**config.mk**
```make
export PLATFORM = ihp-sg13g2
export DESIGN_NAME = cdb_broadcaster
export DESIGN_NICKNAME = d
export VERILOG_FILES = /design/src/rtl/cdb_broadcaster.sv
export SDC_FILE = /design/constraint.sdc
export NUM_CORES = 1
export LEC_CHECK = 0
export BUFFER_PORTS_ARGS = -buffer_cell sg13g2_buf_4
export CAP_MARGIN = 20
export CORE_MARGIN = 17
export CORE_UTILIZATION = 55
export CTS_CLUSTER_DIAMETER = 150
export DETAILED_ROUTE_END_ITERATION = 8
export PLACE_DENSITY = 0.76
export SKIP_CTS_REPAIR_TIMING = 1
export SYNTH_ARGS = -nofsm -noshare
export SYNTH_HDL_FRONTEND = slang
export SYNTH_SLANG_ARGS = --single-unit
```
**constraint.sdc**
```tcl
create_clock -name clock -period 2.64 [get_ports clock]
set_input_delay 0.528 -clock clock [delete_from_list [all_inputs] [get_ports clock]]
set_output_delay 0.528 -clock clock [all_outputs]
set_load 0.05 [all_outputs]
```
**src/rtl/cdb_broadcaster.sv**
```systemverilog
// Common data bus broadcaster for the complete stage.
// Buffers one finished result per functional unit in a holding slot and broadcasts one
// slot per cycle on the registered CDB, along with a one-hot fu_free release pulse.
// Arbitration is round-robin by default; defining CDB_FIXED_PRIO_EN switches it to a
// fixed lowest-index-wins priority with no rotating pointer.
module cdb_broadcaster #(
  parameter int unsigned NUM_FU = 5,
  parameter int unsigned PREG_W = 9,
  parameter int unsigned ROB_W  = 5,
  parameter int unsigned DATA_W = 32
) (
  input  logic                       clock,
  input  logic                       reset,
  input  logic                       flush,
  input  logic [NUM_FU-1:0]          fu_valid,
  input  logic [NUM_FU*PREG_W-1:0]   fu_tag,
  input  logic [NUM_FU*DATA_W-1:0]   fu_data,
  input  logic [NUM_FU*ROB_W-1:0]    fu_rob_idx,
  output logic [NUM_FU-1:0]          fu_ready,
  output logic                       cdb_valid,
  output logic [PREG_W-1:0]          cdb_tag,
  output logic [DATA_W-1:0]          cdb_data,
  output logic [ROB_W-1:0]           cdb_rob_idx,
  output logic [NUM_FU-1:0]          fu_free
);

  localparam int unsigned PTR_W = (NUM_FU > 1) ? $clog2(NUM_FU) : 1;

  logic [NUM_FU-1:0] hold_valid_q;
  logic [PREG_W-1:0] hold_tag_q  [NUM_FU];
  logic [DATA_W-1:0] hold_data_q [NUM_FU];
  logic [ROB_W-1:0]  hold_rob_q  [NUM_FU];

  logic [NUM_FU-1:0] grant;
  logic [PTR_W-1:0]  grant_idx;
  logic              grant_any;

`ifdef CDB_FIXED_PRIO_EN
  // Lowest-index pending slot wins; starvation of higher indices is accepted.
  always_comb begin
    grant     = '0;
    grant_idx = '0;
    grant_any = 1'b0;
    for (int unsigned k = 0; k < NUM_FU; k++) begin
      if (!grant_any && hold_valid_q[k]) begin
        grant_any = 1'b1;
        grant_idx = PTR_W'(k);
        grant[k]  = 1'b1;
      end
    end
  end
`else
  localparam logic [PTR_W:0] NumFuExt = (PTR_W+1)'(NUM_FU);

  logic [PTR_W-1:0] rr_ptr_q;
  logic [PTR_W:0]   scan_sum;
  logic [PTR_W-1:0] scan_idx;

  // Scan slots starting at rr_ptr, wrapping modulo NUM_FU; first pending slot wins.
  always_comb begin
    grant     = '0;
    grant_idx = '0;
    grant_any = 1'b0;
    scan_sum  = '0;
    scan_idx  = '0;
    for (int unsigned k = 0; k < NUM_FU; k++) begin
      scan_sum = {1'b0, rr_ptr_q} + (PTR_W+1)'(k);
      if (scan_sum >= NumFuExt) begin
        scan_sum = scan_sum - NumFuExt;
      end
      scan_idx = scan_sum[PTR_W-1:0];
      if (!grant_any && hold_valid_q[scan_idx]) begin
        grant_any        = 1'b1;
        grant_idx        = scan_idx;
        grant[scan_idx]  = 1'b1;
      end
    end
  end

  // Pointer moves just past the granted slot; flush leaves it untouched.
  always_ff @(posedge clock) begin
    if (reset) begin
      rr_ptr_q <= '0;
    end else if (!flush && grant_any) begin
      if (grant_idx == PTR_W'(NUM_FU - 1)) begin
        rr_ptr_q <= '0;
      end else begin
        rr_ptr_q <= grant_idx + PTR_W'(1);
      end
    end
  end
`endif

  // A slot draining this cycle can be refilled in the same edge; flush accepts-and-drops.
  assign fu_ready = flush ? '1 : (~hold_valid_q | grant);

  // Holding slots: capture on valid/ready handshake, release when broadcast.
  always_ff @(posedge clock) begin
    if (reset) begin
      hold_valid_q <= '0;
      for (int unsigned i = 0; i < NUM_FU; i++) begin
        hold_tag_q[i]  <= '0;
        hold_data_q[i] <= '0;
        hold_rob_q[i]  <= '0;
      end
    end else if (flush) begin
      hold_valid_q <= '0;
    end else begin
      for (int unsigned i = 0; i < NUM_FU; i++) begin
        if (fu_valid[i] && fu_ready[i]) begin
          hold_valid_q[i] <= 1'b1;
          hold_tag_q[i]   <= fu_tag[i*PREG_W +: PREG_W];
          hold_data_q[i]  <= fu_data[i*DATA_W +: DATA_W];
          hold_rob_q[i]   <= fu_rob_idx[i*ROB_W +: ROB_W];
        end else if (grant[i]) begin
          hold_valid_q[i] <= 1'b0;
        end
      end
    end
  end

  // Registered CDB; payload holds its last value when idle.
  always_ff @(posedge clock) begin
    if (reset) begin
      cdb_valid   <= 1'b0;
      cdb_tag     <= '0;
      cdb_data    <= '0;
      cdb_rob_idx <= '0;
      fu_free     <= '0;
    end else if (flush) begin
      cdb_valid <= 1'b0;
      fu_free   <= '0;
    end else if (grant_any) begin
      cdb_valid   <= 1'b1;
      cdb_tag     <= hold_tag_q[grant_idx];
      cdb_data    <= hold_data_q[grant_idx];
      cdb_rob_idx <= hold_rob_q[grant_idx];
      fu_free     <= grant;
    end else begin
      cdb_valid <= 1'b0;
      fu_free   <= '0;
    end
  end

endmodule
```
**ihp-sg13g2_excerpts/config.mk**
```make
# From ihp-sg13g2/config.mk (excerpt)
# A value set with ?= is a default, which the design's own settings replace.
export DONT_USE_CELLS += \
sg13g2_lgcp_1 \
sg13g2_sighold \
sg13g2_slgcp_1 \
sg13g2_dfrbp_2
export IO_PLACER_V ?= Metal2
export IO_PLACER_H ?= Metal3
export CORE_MARGIN ?= 17.5
export PLACE_DENSITY ?= 0.65
export MIN_ROUTING_LAYER    ?= Metal2
export MAX_ROUTING_LAYER    ?= Metal5
```
**ihp-sg13g2_excerpts/tech.lef**
```lef
# From ihp-sg13g2/lef/sg13g2_tech.lef (excerpt)
LAYER Metal2
  TYPE ROUTING ;
  DIRECTION VERTICAL ;
  PITCH 0.48 ;
  WIDTH 0.20 ;
END Metal2
LAYER Metal3
  TYPE ROUTING ;
  DIRECTION HORIZONTAL ;
  PITCH 0.42 ;
  WIDTH 0.20 ;
END Metal3
LAYER Metal4
  TYPE ROUTING ;
  DIRECTION VERTICAL ;
  PITCH 0.48 ;
  WIDTH 0.20 ;
END Metal4
LAYER Metal5
  TYPE ROUTING ;
  DIRECTION HORIZONTAL ;
  PITCH 0.42 ;
  WIDTH 0.20 ;
END Metal5
# From ihp-sg13g2/lef/sg13g2_stdcell.lef (excerpt)
SITE CoreSite
  CLASS CORE ;
  SIZE 0.48 BY 3.78 ;
END CoreSite
```
**ihp-sg13g2_excerpts/setRC.tcl**
```tcl
# From ihp-sg13g2/setRC.tcl (excerpt)
# Resistance in kohm and capacitance in pF, per um of wire. Final timing uses extracted values instead.
set_layer_rc -layer Metal2 -resistance 2.53519E-03 -capacitance 1.69121E-04
set_layer_rc -layer Metal3 -resistance 1.54329E-03 -capacitance 1.82832E-04
set_layer_rc -layer Metal4 -resistance 6.31424E-04 -capacitance 1.66454E-04
set_layer_rc -layer Metal5 -resistance 6.84051E-04 -capacitance 8.57431E-05
set_wire_rc -signal -resistance 2.07259E-03 -capacitance 1.73072E-04
set_wire_rc -clock -resistance 2.48603E-03 -capacitance 1.44812E-04
```
**ihp-sg13g2_excerpts/cells.lib**
```liberty
/* An excerpt, not the whole library; the values are those that the flow read. Cells: for some kinds
   of gate, the type with the most instances after synthesis (run 1). Some cells of the worst setup
   path after layout (run 1) are included. Delay tables are given for some arcs of that path, cut to
   the rows and columns near its slews and loads. Of an arc's conditions, only those that set its
   delay on the path are kept. Everything else is left out. */
/* ihp-sg13g2/lib/sg13g2_stdcell_typ_1p20V_25C.lib */
library (sg13g2_stdcell_typ_1p20V_25C) {
  delay_model : table_lookup;
  capacitive_load_unit (1,pf);
  leakage_power_unit : "1pW";
  time_unit : "1ns";
  voltage_unit : "1V";
  nom_temperature : 25;
  nom_voltage : 1.2;
  operating_conditions (sg13g2_stdcell_typ_1p20V_25C) {
    process : 1;
    temperature : 25;
    voltage : 1.2;
  }
  lu_table_template (TIMING_DELAY_7x7ds1) {
    variable_1 : input_net_transition;
    variable_2 : total_output_net_capacitance;
  }
  cell (sg13g2_a21o_1) {
    area : 12.7008;
    cell_leakage_power : 158.296;
    pin (X) {
      direction : "output";
      function : "((A1*A2)+B1)";
      max_capacitance : 0.3;
      timing () {
        related_pin : "A1";
        timing_sense : positive_unate;
        timing_type : combinational;
        when : "!B1";
        cell_fall (TIMING_DELAY_7x7ds1) {
          index_1 ("0.0186, 0.0966, 0.174");
          index_2 ("0.001, 0.0234");
          values ( \
            "0.0920313, 0.15567", \
            "0.121914, 0.18623", \
            "0.142003, 0.208081" \
          );
        }
      }
    }
    pin (A1) {
      direction : "input";
      capacitance : 0.00271758;
    }
    pin (A2) {
      direction : "input";
      capacitance : 0.00280734;
    }
    pin (B1) {
      direction : "input";
      capacitance : 0.00263163;
    }
  }
  cell (sg13g2_and2_2) {
    area : 10.8864;
    pin (X) {
      direction : "output";
      function : "(A*B)";
      max_capacitance : 0.6;
      timing () {
        related_pin : "B";
        timing_sense : positive_unate;
        timing_type : combinational;
        cell_fall (TIMING_DELAY_7x7ds1) {
          index_1 ("0.0186, 0.0966");
          index_2 ("0.001, 0.0468");
          values ( \
            "0.074497, 0.139171", \
            "0.114146, 0.179688" \
          );
        }
      }
    }
    pin (A) {
      direction : "input";
      capacitance : 0.00253864;
    }
    pin (B) {
      direction : "input";
      capacitance : 0.00255322;
    }
  }
  cell (sg13g2_buf_2) {
    area : 9.072;
    pin (X) {
      direction : "output";
      function : "A";
      max_capacitance : 0.6;
      timing () {
        related_pin : "A";
        timing_sense : positive_unate;
        timing_type : combinational;
        cell_rise (TIMING_DELAY_7x7ds1) {
          index_1 ("0.0966, 0.174");
          index_2 ("0.001, 0.0468, 0.078");
          values ( \
            "0.0935084, 0.164723, 0.20844", \
            "0.117733, 0.190429, 0.234213" \
          );
        }
      }
    }
    pin (A) {
      direction : "input";
      capacitance : 0.00261926;
    }
  }
  cell (sg13g2_dfrbpq_1) {
    area : 48.9888;
    cell_leakage_power : 510.516;
    pin (Q) {
      direction : "output";
      function : "IQ";
      max_capacitance : 0.3;
    }
    pin (CLK) {
      direction : "input";
      capacitance : 0.00276968;
    }
    pin (D) {
      direction : "input";
      capacitance : 0.00141962;
    }
    pin (RESET_B) {
      direction : "input";
      capacitance : 0.00508666;
    }
    ff (IQ,IQN) {
      clear : "RESET_B'";
      clocked_on : "CLK";
      next_state : "D";
    }
  }
  cell (sg13g2_dfrbpq_2) {
    area : 50.8032;
    pin (Q) {
      direction : "output";
      function : "IQ";
      max_capacitance : 0.6;
      timing () {
        related_pin : "CLK";
        timing_sense : non_unate;
        timing_type : rising_edge;
        cell_rise (TIMING_DELAY_7x7ds1) {
          index_1 ("0.0186, 0.0966, 0.174");
          index_2 ("0.001, 0.0468");
          values ( \
            "0.167479, 0.239245", \
            "0.205028, 0.276785", \
            "0.230715, 0.302456" \
          );
        }
      }
    }
    pin (CLK) {
      direction : "input";
      capacitance : 0.00277906;
    }
    pin (D) {
      direction : "input";
      capacitance : 0.00142328;
    }
    pin (RESET_B) {
      direction : "input";
      capacitance : 0.00513072;
    }
    ff (IQ,IQN) {
      clear : "RESET_B'";
      clocked_on : "CLK";
      next_state : "D";
    }
  }
  cell (sg13g2_nor2b_1) {
    area : 9.072;
    cell_leakage_power : 130.258;
    pin (Y) {
      direction : "output";
      function : "!(A+!B_N)";
      max_capacitance : 0.3;
    }
    pin (A) {
      direction : "input";
      capacitance : 0.00292348;
    }
    pin (B_N) {
      direction : "input";
      capacitance : 0.00226593;
    }
  }
  cell (sg13g2_nor2b_2) {
    area : 12.7008;
    pin (Y) {
      direction : "output";
      function : "!(A+!B_N)";
      max_capacitance : 0.6;
      timing () {
        related_pin : "B_N";
        timing_sense : positive_unate;
        timing_type : combinational;
        cell_rise (TIMING_DELAY_7x7ds1) {
          index_1 ("0.0186, 0.0966");
          index_2 ("0.001, 0.0468, 0.078");
          values ( \
            "0.0785573, 0.213982, 0.30378", \
            "0.116584, 0.252127, 0.34221" \
          );
        }
      }
    }
    pin (A) {
      direction : "input";
      capacitance : 0.00567165;
    }
    pin (B_N) {
      direction : "input";
      capacitance : 0.00268047;
    }
  }
  cell (sg13g2_o21ai_1) {
    area : 9.072;
    cell_leakage_power : 126.64;
    pin (Y) {
      direction : "output";
      function : "!((A1+A2)*B1)";
      max_capacitance : 0.3;
      timing () {
        related_pin : "A1";
        timing_sense : negative_unate;
        timing_type : combinational;
        cell_fall (TIMING_DELAY_7x7ds1) {
          index_1 ("0.0186, 0.0966");
          index_2 ("0.001, 0.0234, 0.039");
          values ( \
            "0.0463427, 0.141384, 0.206096", \
            "0.0732122, 0.176555, 0.241735" \
          );
        }
      }
    }
    pin (A1) {
      direction : "input";
      capacitance : 0.00337155;
    }
    pin (A2) {
      direction : "input";
      capacitance : 0.0033406;
    }
    pin (B1) {
      direction : "input";
      capacitance : 0.00320963;
    }
  }
}
```
# Cells and area after synthesis (run 1), for the excerpt's cell types
# cell_type n total_area_um2
set synth_cell_usage {}
lappend synth_cell_usage {dfrbpq_1 290 14206.8}
lappend synth_cell_usage {o21ai_1 154 1397.1}
lappend synth_cell_usage {a21o_1 147 1867.0}
lappend synth_cell_usage {nor2b_1 143 1297.3}
lappend synth_cell_usage {buf_2 46 417.3}
lappend synth_cell_usage {nor2b_2 3 38.1}
lappend synth_cell_usage {{other types (32)} 896 10517.7}
lappend synth_cell_usage {{all cells} 1679 29741.2}

# Slew, load and delay along the final worst setup path (run 1)
# With extracted wires. A load is pins plus wire; the timer also models wire resistance, so a delay can differ from the table's value at that load.
dict set report layout_path_start {
  path_type {register -> output}
  launch_clock_arrival_ns 0.3155
}
# cell_type arc edges input_wire_delay_ns in_slew_ns fanout load_cap_pF cell_delay_ns
set layout_arcs {}
lappend layout_arcs {dfrbpq_2 CLK->Q rise->rise 0.0000 0.0262 6 0.0371 0.2276}
lappend layout_arcs {buf_8 A->X rise->rise 0.0002 0.0855 5 0.0293 0.0995}
lappend layout_arcs {buf_8 A->X rise->rise 0.0001 0.0302 8 0.0376 0.0758}
lappend layout_arcs {nor2b_2 B_N->Y rise->rise 0.0002 0.0314 4 0.0161 0.1295}
lappend layout_arcs {a22oi_1 B2->Y rise->fall 0.0001 0.0838 1 0.0078 0.0884}
lappend layout_arcs {a221oi_1 B2->Y fall->rise 0.0001 0.0916 1 0.0050 0.1701}
lappend layout_arcs {buf_2 A->X rise->rise 0.0000 0.1315 4 0.0205 0.1348}
lappend layout_arcs {buf_1 A->X rise->rise 0.0006 0.0548 1 0.0072 0.0834}
lappend layout_arcs {o21ai_1 A1->Y rise->fall 0.0001 0.0393 1 0.0106 0.0950}
lappend layout_arcs {a21o_2 A2->X fall->fall 0.0002 0.0799 2 0.0097 0.1656}
lappend layout_arcs {and2_2 B->X fall->fall 0.0001 0.0400 3 0.0152 0.1054}
lappend layout_arcs {a21o_1 A1->X fall->fall 0.0002 0.0391 2 0.0072 0.1174}
lappend layout_arcs {or2_1 B->X fall->fall 0.0001 0.0386 1 0.0166 0.1392}
lappend layout_arcs {buf_8 A->X fall->fall 0.0004 0.0682 1 0.0523 0.1046}
dict set report layout_path_end {
  arrival_time_ns 2.0548
  required_ns 2.1120
  slack_ns 0.0572
}

==> qor.csv, run 1 <==
stage;metric;value;unit
clocking;CTS tree;built;
timing;Tightest Pin Transition;0.419;ns
global_routing;Remaining Overflow, GRT;0;
synth;synth warn;10;
route;WL Metal4;4.14;mm
clocking;TritonCTS Buffers;46;
global_routing;overall routing resource usage;12.7;%
die;core area;0.0535;mm^2
clocking;clock slew at the register clock pins of the worst setup and hold paths;0.03;ns
route;vias post-DR;14300;
pwr;Peak supply drop;13.1;mV
route;post-DR vias/cell;5.92;
timing;Max-slew headroom;83.3;%
die;die height;267;um
route;Post-route DRC;0;
clocking;CTS Root Cell;buf_8;
cells_and_area;share of layout cells above drive strength 1;17.3;%
clocking;worst skew pair latency;0.32;ns
setup_path;WP data required;2.11;ns
placed_design;post-place setup slack;0.0942;ns
route;Routed Antenna Nets;0;
timing;Worst Clk Skew;0.0164;ns
timing;max-fanout violation count;0;
global_routing;vias in the first global route;14400;
route;drt pass-1 iters;5;
pwr;power per cell area;372;mW/mm^2
timing;setup ws final;0.0572;ns
timing;Final Max Slew Viols;0;
setup_path;crit end category;output pin;
die;num ports;295;
placed_design;port bufs;294;
die;Tapcells;0;
clocking;H-tree levels;3;
pwr;leakage;1.23;uW
cells_and_area;nets@finish;2657;
placed_design;gp weighted congestion;0.585;
setup_path;CP max FO;8;
setup_path;kind of critical path;reg2out;
die;row cnt;61;
timing;Max Fclk;387;MHz
clocking;number of clock sinks;290;
global_routing;pin count of the biggest net entering global routing;9;
cells_and_area;Antenna diodes;0;
route;drt initial violations;1082;
die;Die X;267;um
outcome;status;complete, no violations;
route;Wirelength per Cell;29.5;um
placed_design;DP Wirelength;58.3;mm
die;Starting Density;55.6;%
setup_path;CP arrival;2.05;ns
synth;syn avg cell area;17.7;um^2
timing;final period utilization;97.8;%
synth;Gate Count Post-Synth;1679;
cells_and_area;Area growth, synth to finish;27.9;%
timing;final setup violation count;0;
route;wl on Metal2;38.7;mm
route;routed length on Metal3;28.5;mm
global_routing;first-pass GRT wire length;106;mm
hold_path;Worst Hold Class;reg2reg;
timing;Fin. Hold Viols;0;
timing;Hold Slack;0.284;ns
synth;Distinct cells, synth;38;
global_routing;antenna violations before repair;0;
timing;final worst path period need;2.58;ns
setup_path;CP Launch Type;register;
clocking;worst-case clock buffer depth;3;
synth;flop and latch count out of synthesis;290;
route;WL final;71.4;mm
flow_run;Max-Cap Viols;0;
synth;Seq/Total Area, Yosys;47.8;%
synth;Mapped Area;0.0297;mm^2
die;die area;0.0710;mm^2
## power by group
| part | switching (uW) | internal, uW |
|---|---|---|
| Combinational | 2150 | 1680 |
| Sequential | 150 | 6370 |
| Clock | 1320 | 2500 |
| Total | 3610 | 10500 |
## layout by cell type, fill, tap and decap left out, types with 4 or more instances in the layout
| cell | instances |
|---|---|
| buf_1 | 243 |
| tiehi | 290 |
| and3_1 | 4 |
| nand4_1 | 6 |
| nand2b_1 | 10 |
| a21oi_2 | 5 |
| nor2_2 | 4 |
| a221oi_1 | 5 |
| nand3_1 | 101 |
| nand3b_1 | 94 |
| nor2b_2 | 4 |
| nor2_1 | 65 |
| dfrbpq_1 | 287 |
| a22oi_1 | 59 |
| nor2b_1 | 142 |
| buf_4 | 299 |
| inv_1 | 14 |
| buf_2 | 33 |
| or2_1 | 8 |
| nand2_1 | 107 |
| and2_1 | 100 |
| o21ai_1 | 154 |
| nor3_1 | 5 |
| buf_16 | 41 |
| a21oi_1 | 13 |
| a21o_1 | 146 |
| mux2_1 | 141 |
| buf_8 | 16 |
## worst max-delay path, cell delays in order (launching register included)
cell and delay (ns):
dfrbpq_2 0.23, buf_8 0.10, buf_8 0.08, nor2b_2 0.13, a22oi_1 0.09, a221oi_1 0.17, buf_2 0.13, buf_1 0.08
o21ai_1 0.10, a21o_2 0.17, and2_2 0.11, a21o_1 0.12, or2_1 0.14, buf_8 0.10
## stage by stage
step | power (uW) | cell area [um^2] | std cells | util, % | setup TNS [ns]
CTS | 13900 | 37600 | 2369 | 70.3 | -0.618
global route | 14600 | 38000 | 2421 | 71.2 | -0.217
global placement | 10000 | 35500 | 2319 | 66.4 | 0
finish | 14200 | 38000 | 2421 | 71.2 | 0
floorplan | 9400 | 31800 | 1968 | - | 0
detailed placement | 10100 | 35500 | 2319 | 66.4 | 0
## routing by layer
layer   global-route usage (%)  share of wire [%]  vias up
Metal5                       0             0.0098        -
Metal4                   0.872                5.8        2
Metal3                    18.0                 40      544
Metal1                       -                  -     7213
Metal2                    34.0                 54     6583
## area by class of cell
| type | instances | area (um^2) |
|---|---|---|
| Clock buffer | 50 | 2070 |
| Fill cell | 2494 | 15400 |
| Inverter | 16 | 94.3 |
| Multi-Input combinational cell | 1193 | 13000 |
| Sequential cell | 290 | 14200 |
| Tie cell | 290 | 2100 |
| Timing Repair Buffer | 582 | 6570 |
## cell usage after synthesis (all sizes together)
library cell | count | area [um^2]
nor3 | 6 | 54.4
and2 | 101 | 916
and3 | 4 | 50.8
buf | 179 | 2460
a21o | 147 | 1870
tiehi | 1 | 7.26
mux2 | 143 | 2600
nand3b | 94 | 1190
nand2b | 11 | 99.8
xor2 | 1 | 14.5
nor2 | 69 | 512
xnor2 | 2 | 29.0
nand2 | 109 | 795
inv | 16 | 94.3
dfrbpq | 290 | 14200
a21oi | 18 | 191
nor4 | 4 | 76.2
nand4 | 6 | 65.3
a221oi | 5 | 72.6
or2 | 8 | 72.6
and4 | 3 | 43.5
nand3 | 101 | 916
nor2b | 146 | 1340
or4 | 2 | 29.0
a22oi | 59 | 640
o21ai | 154 | 1400
## sequential cells by signal, summed over array words and instances (netlist names)
name,flops
hold_data_q,160
hold_tag_q,45
cdb_data,32
hold_rob_q,25
cdb_tag,9
cdb_rob_idx,5
fu_free,5
hold_valid_q,5
rr_ptr_q,3
cdb_valid,1
## cell families after synthesis
| logic type | Yosys count | synth area share (%) |
|---|---|---|
| buffers and inverters | 195 | 8.60 |
| AO/OA/AOI/OAI | 383 | 14.0 |
| flip-flops | 290 | 47.8 |
| multiplexers | 143 | 8.74 |
| other | 1 | 0.0244 |
| XOR/XNOR | 3 | 0.146 |
| AND/OR/NAND/NOR | 664 | 20.7 |
## worst paths after layout
| kind | from | to | slack (ns) | cells after the start |
|---|---|---|---|---|
| min | hold_tag_q[4][3]$_SDFFCE_PN0P_ | hold_tag_q[4][3]$_SDFFCE_PN0P_ | 0.28 | 2 |
| max | rr_ptr_q[1]$_SDFFE_PP0P_ | fu_ready[2] | 0.06 | 13 |
| max reg2reg | rr_ptr_q[1]$_SDFFE_PP0P_ | cdb_tag[4]$_SDFFE_PP0P_ | 0.22 | 17 |
| min reg2reg | hold_tag_q[4][3]$_SDFFCE_PN0P_ | hold_tag_q[4][3]$_SDFFCE_PN0P_ | 0.28 | 2 |
No activity file was read; power rests on OpenSTA's default activity.
==> run 2: changes to the inputs <==
--- a/config.mk
+++ b/config.mk
@@ -7,6 +7,7 @@
 export LEC_CHECK = 0
 export BUFFER_PORTS_ARGS = -buffer_cell sg13g2_buf_4
 export CAP_MARGIN = 20
+export CORE_ASPECT_RATIO = 1.75
 export CORE_MARGIN = 17
 export CORE_UTILIZATION = 55
 export CTS_CLUSTER_DIAMETER = 150
==> qor.csv, run 2 (same netlist as run 1, synthesis figures left out) <==
stage;metric;value;unit
outcome;status;complete, no violations;
setup_path;WP data required;2.11;ns
route;drt initial violations;1234;
setup_path;kind of critical path;reg2out;
hold_path;Worst Hold Class;reg2reg;
clocking;TritonCTS Buffers;46;
cells_and_area;Fillers;2380;
cells_and_area;FF/Latch Area;0.0142;mm^2
route;Post-route DRC;0;
die;die height;342;um
timing;Max-slew headroom;85.2;%
placed_design;gp weighted congestion;0.570;
pwr;clock share of power;28.2;%
timing;Max Fclk;383;MHz
pwr;leakage;1.20;uW
route;vias post-DR;14700;
global_routing;overall routing resource usage;13.9;%
cells_and_area;largest registers;hold_data_q: 160 flops, hold_tag_q: 45 flops, cdb_data: 32 flops;
setup_path;CP max FO;6;
timing;setup TNS;0;ns
clocking;clock slew at the register clock pins of the worst setup and hold paths;0.02;ns
global_routing;pin count of the biggest net entering global routing;9;
die;core area;0.0530;mm^2
pwr;Peak supply drop;5.04;mV
clocking;CTS tree;built;
placed_design;port bufs;294;
timing;final worst path period need;2.61;ns
placed_design;DP Wirelength;64.0;mm
timing;Final Max Slew Viols;0;
pwr;sequential fraction of design power;45.0;%
timing;final setup violation count;0;
cells_and_area;number of flip-flops in the largest register;160;
global_routing;antenna violations before repair;0;
die;Tapcells;0;
route;WL final;76.9;mm
timing;final period utilization;99.0;%
cells_and_area;nets@finish;2638;
clocking;number of clock sinks;290;
clocking;H-tree levels;3;
route;Wirelength per Cell;32.0;um
cells_and_area;post-layout utilization of the core;72.2;%
route;drt pass-1 iters;5;
pwr;Internal;10800;uW
cells_and_area;Antenna diodes;0;
clocking;worst-case clock buffer depth;3;
global_routing;first-pass GRT wire length;110;mm
cells_and_area;share of layout cells above drive strength 1;18.1;%
route;Routed Antenna Nets;0;
timing;Fin. Hold Viols;0;
pwr;total power;14500;uW
die;Starting Density;56.1;%
pwr;Comb pwr share;26.8;%
pwr;NetSw;3690;uW
global_routing;vias in the first global route;14100;
flow_run;Max-Cap Viols;0;
pwr;Switching Share;25.4;%
setup_path;CP arrival;2.09;ns
die;num ports;295;
cells_and_area;most frequent cells in the layout;buf_4, tiehi, dfrbpq_1, buf_1, o21ai_1;
cells_and_area;Most flops, register;hold_data_q;
cells_and_area;most common cell after layout, fill and taps aside;buf_4;
cells_and_area;Area growth, synth to finish;28.6;%
timing;Tightest Pin Transition;0.371;ns
timing;max-fanout violation count;0;
die;Die X;210;um
clocking;worst skew pair latency;0.27;ns
setup_path;CP Launch Type;register;
pwr;power per cell area;379;mW/mm^2
route;post-DR vias/cell;6.12;
die;row cnt;80;
die;die area;0.0717;mm^2
setup_path;crit end category;output pin;
cells_and_area;area taken by multi-input logic gates;0.0130;mm^2
global_routing;Remaining Overflow, GRT;0;
timing;Worst Clk Skew;0.00627;ns
clocking;CTS Root Cell;buf_16;
## run 2: final cells by class
type | count | share of cell area, %
sequential | 290 | 37.1
multi-input combinational | 1193 | 34.0
timing repair buffer | 563 | 17.2
clock buffer | 50 | 5.93
tie | 290 | 5.50
inverter | 16 | 0.247
## run 2: worst max-delay path, stage by stage, from the launching register on
cell and delay [ns]:
dfrbpq_2 0.23, buf_8 0.10, xor2_1 0.19, o21ai_1 0.14, a22oi_1 0.19, nand2_1 0.21, a21o_1 0.17, o21ai_1 0.24
nand2_1 0.12, or2_1 0.13, buf_4 0.11
## run 2: routing by layer
layer | part of all wire (%) | GRT usage, % | up-vias | wire (um)
Metal1 | - | - | 7185 | -
Metal3 | 40 | 19.6 | 732 | 31000
Metal5 | 0.099 | 0 | - | 76
Metal2 | 52 | 37.2 | 6765 | 39700
Metal4 | 7.9 | 0.913 | 11 | 6060
## run 2: power groups by stage
stage               registers, uW  clock network, uW  logic, uW
finish                       6530               4100       3890
global route                 6550               4250       4140
CTS                          6520               4100       3640
detailed placement           6570                  0       3620
global placement             6560                  0       3540
floorplan                    6650                  0       2750
## run 2: path summary, 6_finish.rpt
kind / from / end / slack, ns / cells after the start
setup reg to reg: hold_valid_q[3]$_SDFFE_PP0P_ / cdb_tag[2]$_SDFFE_PP0P_ / 0.11 / 13
hold reg to reg: hold_data_q[4][21]$_SDFFCE_PN0P_ / hold_data_q[4][21]$_SDFFCE_PN0P_ / 0.28 / 2
setup / recovery: rr_ptr_q[0]$_SDFFE_PP0P_ / fu_ready[3] / 0.03 / 10
hold / removal: hold_data_q[4][21]$_SDFFCE_PN0P_ / hold_data_q[4][21]$_SDFFCE_PN0P_ / 0.28 / 2
## run 2: stage by stage
stage / hold WS (ns) / worst slack [ns] / cell area [um^2] / cells
2_1_floorplan: 0.262 / 0.517 / 31800 / 1968
3_3_place_gp: 0.275 / 0.101 / 35600 / 2315
3_5_place_dp: 0.277 / -0.000604 / 35700 / 2316
4_1_cts: 0.284 / -0.266 / 37900 / 2366
5_1_grt: 0.299 / -0.0912 / 38300 / 2402
6_report: 0.284 / 0.0267 / 38300 / 2402
==> run 3: changes to the inputs <==
--- a/config.mk
+++ b/config.mk
@@ -9,10 +9,11 @@
 export CAP_MARGIN = 20
 export CORE_ASPECT_RATIO = 1.75
 export CORE_MARGIN = 17
-export CORE_UTILIZATION = 55
+export CORE_UTILIZATION = 51
 export CTS_CLUSTER_DIAMETER = 150
 export DETAILED_ROUTE_END_ITERATION = 8
-export PLACE_DENSITY = 0.76
+export PLACE_DENSITY = 0.71
+export RECOVER_POWER = 100
 export SKIP_CTS_REPAIR_TIMING = 1
 export SYNTH_ARGS = -nofsm -noshare
 export SYNTH_HDL_FRONTEND = slang
==> qor.csv, run 3 (same netlist as run 1, synthesis figures left out) <==
stage;metric;value;unit
outcome;status;complete, no violations;
placed_design;post-place setup slack;0.123;ns
clocking;H-tree levels;3;
route;Wirelength per Cell;31.8;um
setup_path;R2R cell count;14;
timing;Max-slew headroom;85.4;%
route;Post-route DRC;0;
global_routing;antenna violations before repair;0;
placed_design;DP Area;0.0357;mm^2
timing;Final Max Slew Viols;0;
setup_path;CP arrival;2.04;ns
global_routing;Remaining Overflow, GRT;0;
route;wl on Metal2;38.1;mm
setup_path;Worst Setup SP;rr_ptr_q[2]$_SDFFE_PP0P_;
cells_and_area;Most flops, register;hold_data_q;
clocking;worst-case clock buffer depth;3;
setup_path;Worst R2R End;cdb_data[15]$_SDFFE_PP0P_;
placed_design;Placed Cells;2331;
timing;Tightest Pin Transition;0.366;ns
setup_path;worst reg2reg startpoint;rr_ptr_q[2]$_SDFFE_PP0P_;
clocking;number of clock sinks;290;
route;WL final;76.7;mm
clocking;TritonCTS Buffers;46;
placed_design;DP Wirelength;64.7;mm
cells_and_area;Area growth, synth to finish;27.3;%
route;WL Metal4;5.57;mm
cells_and_area;number of flip-flops in the largest register;160;
setup_path;Reg2Reg Setup Slack;0.13;ns
global_routing;overall routing resource usage;13.0;%
clocking;CTS tree;built;
timing;final setup violation count;0;
die;row cnt;84;
die;die height;353;um
timing;Worst Clk Skew;0.00690;ns
global_routing;pin count of the biggest net entering global routing;9;
pwr;total power;14300;uW
timing;setup ws final;0.0693;ns
timing;final period utilization;97.4;%
setup_path;capture point of the critical path;fu_ready[2];
hold_path;Worst Hold Class;reg2reg;
die;Die X;217;um
die;core area;0.0578;mm^2
clocking;worst skew pair latency;0.27;ns
die;Tapcells;0;
timing;final worst path period need;2.57;ns
setup_path;crit end category;output pin;
route;drt initial violations;1175;
timing;Fin. Hold Viols;0;
flow_run;Max-Cap Viols;0;
global_routing;first-pass GRT wire length;111;mm
pwr;leakage;1.49;uW
setup_path;WP data required;2.11;ns
die;num ports;295;
cells_and_area;largest registers;hold_data_q: 160 flops, hold_tag_q: 45 flops, cdb_data: 32 flops;
die;die area;0.0765;mm^2
route;post-DR vias/cell;5.98;
placed_design;port bufs;294;
cells_and_area;most common cell after layout, fill and taps aside;tiehi;
setup_path;CP Launch Type;register;
pwr;Peak supply drop;9.50;mV
route;routed length on Metal3;33.0;mm
cells_and_area;Finished Layout Cells;2410;
cells_and_area;most frequent cells in the layout;tiehi, dfrbpq_1, buf_1, buf_4, o21ai_1;
clocking;CTS Root Cell;buf_16;
route;Routed Antenna Nets;0;
setup_path;CP max FO;7;
cells_and_area;share of layout cells above drive strength 1;15.3;%
global_routing;vias in the first global route;14300;
die;Starting Density;51.5;%
cells_and_area;Final Cell Area;0.0379;mm^2
timing;max-fanout violation count;0;
clocking;clock slew at the register clock pins of the worst setup and hold paths;0.02;ns
timing;Max Fclk;389;MHz
cells_and_area;Antenna diodes;0;
cells_and_area;nets@finish;2646;
route;drt pass-1 iters;5;
pwr;power per cell area;379;mW/mm^2
setup_path;kind of critical path;reg2out;
placed_design;gp weighted congestion;0.551;
route;vias post-DR;14400;
run 3: critical path, stage by stage (launching register included):
cell      delay (ns)
dfrbpq_1        0.21
nor2b_2         0.11
buf_1           0.12
a22oi_1         0.24
nand3_1         0.26
buf_1           0.13
a21o_1          0.11
a221oi_1        0.15
nor2_2          0.09
a21o_1          0.14
or2_1           0.12
buf_8           0.09
run 3: how the worst min path moves through the flow:
stage / cells after the start / to / slack, ns / startpoint
after global placement: 2 / hold_tag_q[4][7]$_SDFFCE_PN0P_ / 0.27 / hold_tag_q[4][7]$_SDFFCE_PN0P_
after CTS: 2 / hold_tag_q[4][7]$_SDFFCE_PN0P_ / 0.29 / hold_tag_q[4][7]$_SDFFCE_PN0P_
after detailed placement: 2 / hold_tag_q[4][7]$_SDFFCE_PN0P_ / 0.28 / hold_tag_q[4][7]$_SDFFCE_PN0P_
after floorplan: 2 / hold_data_q[4][0]$_SDFFCE_PN0P_ / 0.26 / hold_data_q[4][0]$_SDFFCE_PN0P_
final: 2 / hold_tag_q[4][7]$_SDFFCE_PN0P_ / 0.29 / hold_tag_q[4][7]$_SDFFCE_PN0P_
after global routing: 2 / hold_tag_q[4][0]$_SDFFCE_PN0P_ / 0.30 / hold_tag_q[4][0]$_SDFFCE_PN0P_
run 3: stage by stage:
stage / hold WS (ns) / utilization, % / setup TNS [ns]
6_report: 0.285 / 65.5 / 0
2_1_floorplan: 0.262 / - / 0
5_1_grt: 0.298 / 65.5 / -0.180
3_5_place_dp: 0.278 / 61.7 / 0
3_3_place_gp: 0.272 / 61.7 / 0
4_1_cts: 0.285 / 65.7 / -0.227
run 3: layout make-up:
type	instances	area [um^2]
multi-input combinational	1193	13000
clock buffer	50	2270
tie	290	2100
fill	2865	19900
inverter	16	94.3
sequential	290	14200
timing repair buffer	571	6170
run 3: where the power goes:
part | total (uW) | switching (uW) | internal (uW)
logic | 3710 | 2130 | 1580
clock network | 4090 | 1340 | 2750
registers | 6530 | 164 | 6370
total | 14300 | 3630 | 10700
run 3: routing by layer:
metal   share of wire [%]  global-route usage [%]
Metal5             0.0039                       0
Metal2                 50                    32.7
Metal4                7.3                    1.25
Metal3                 43                    19.7
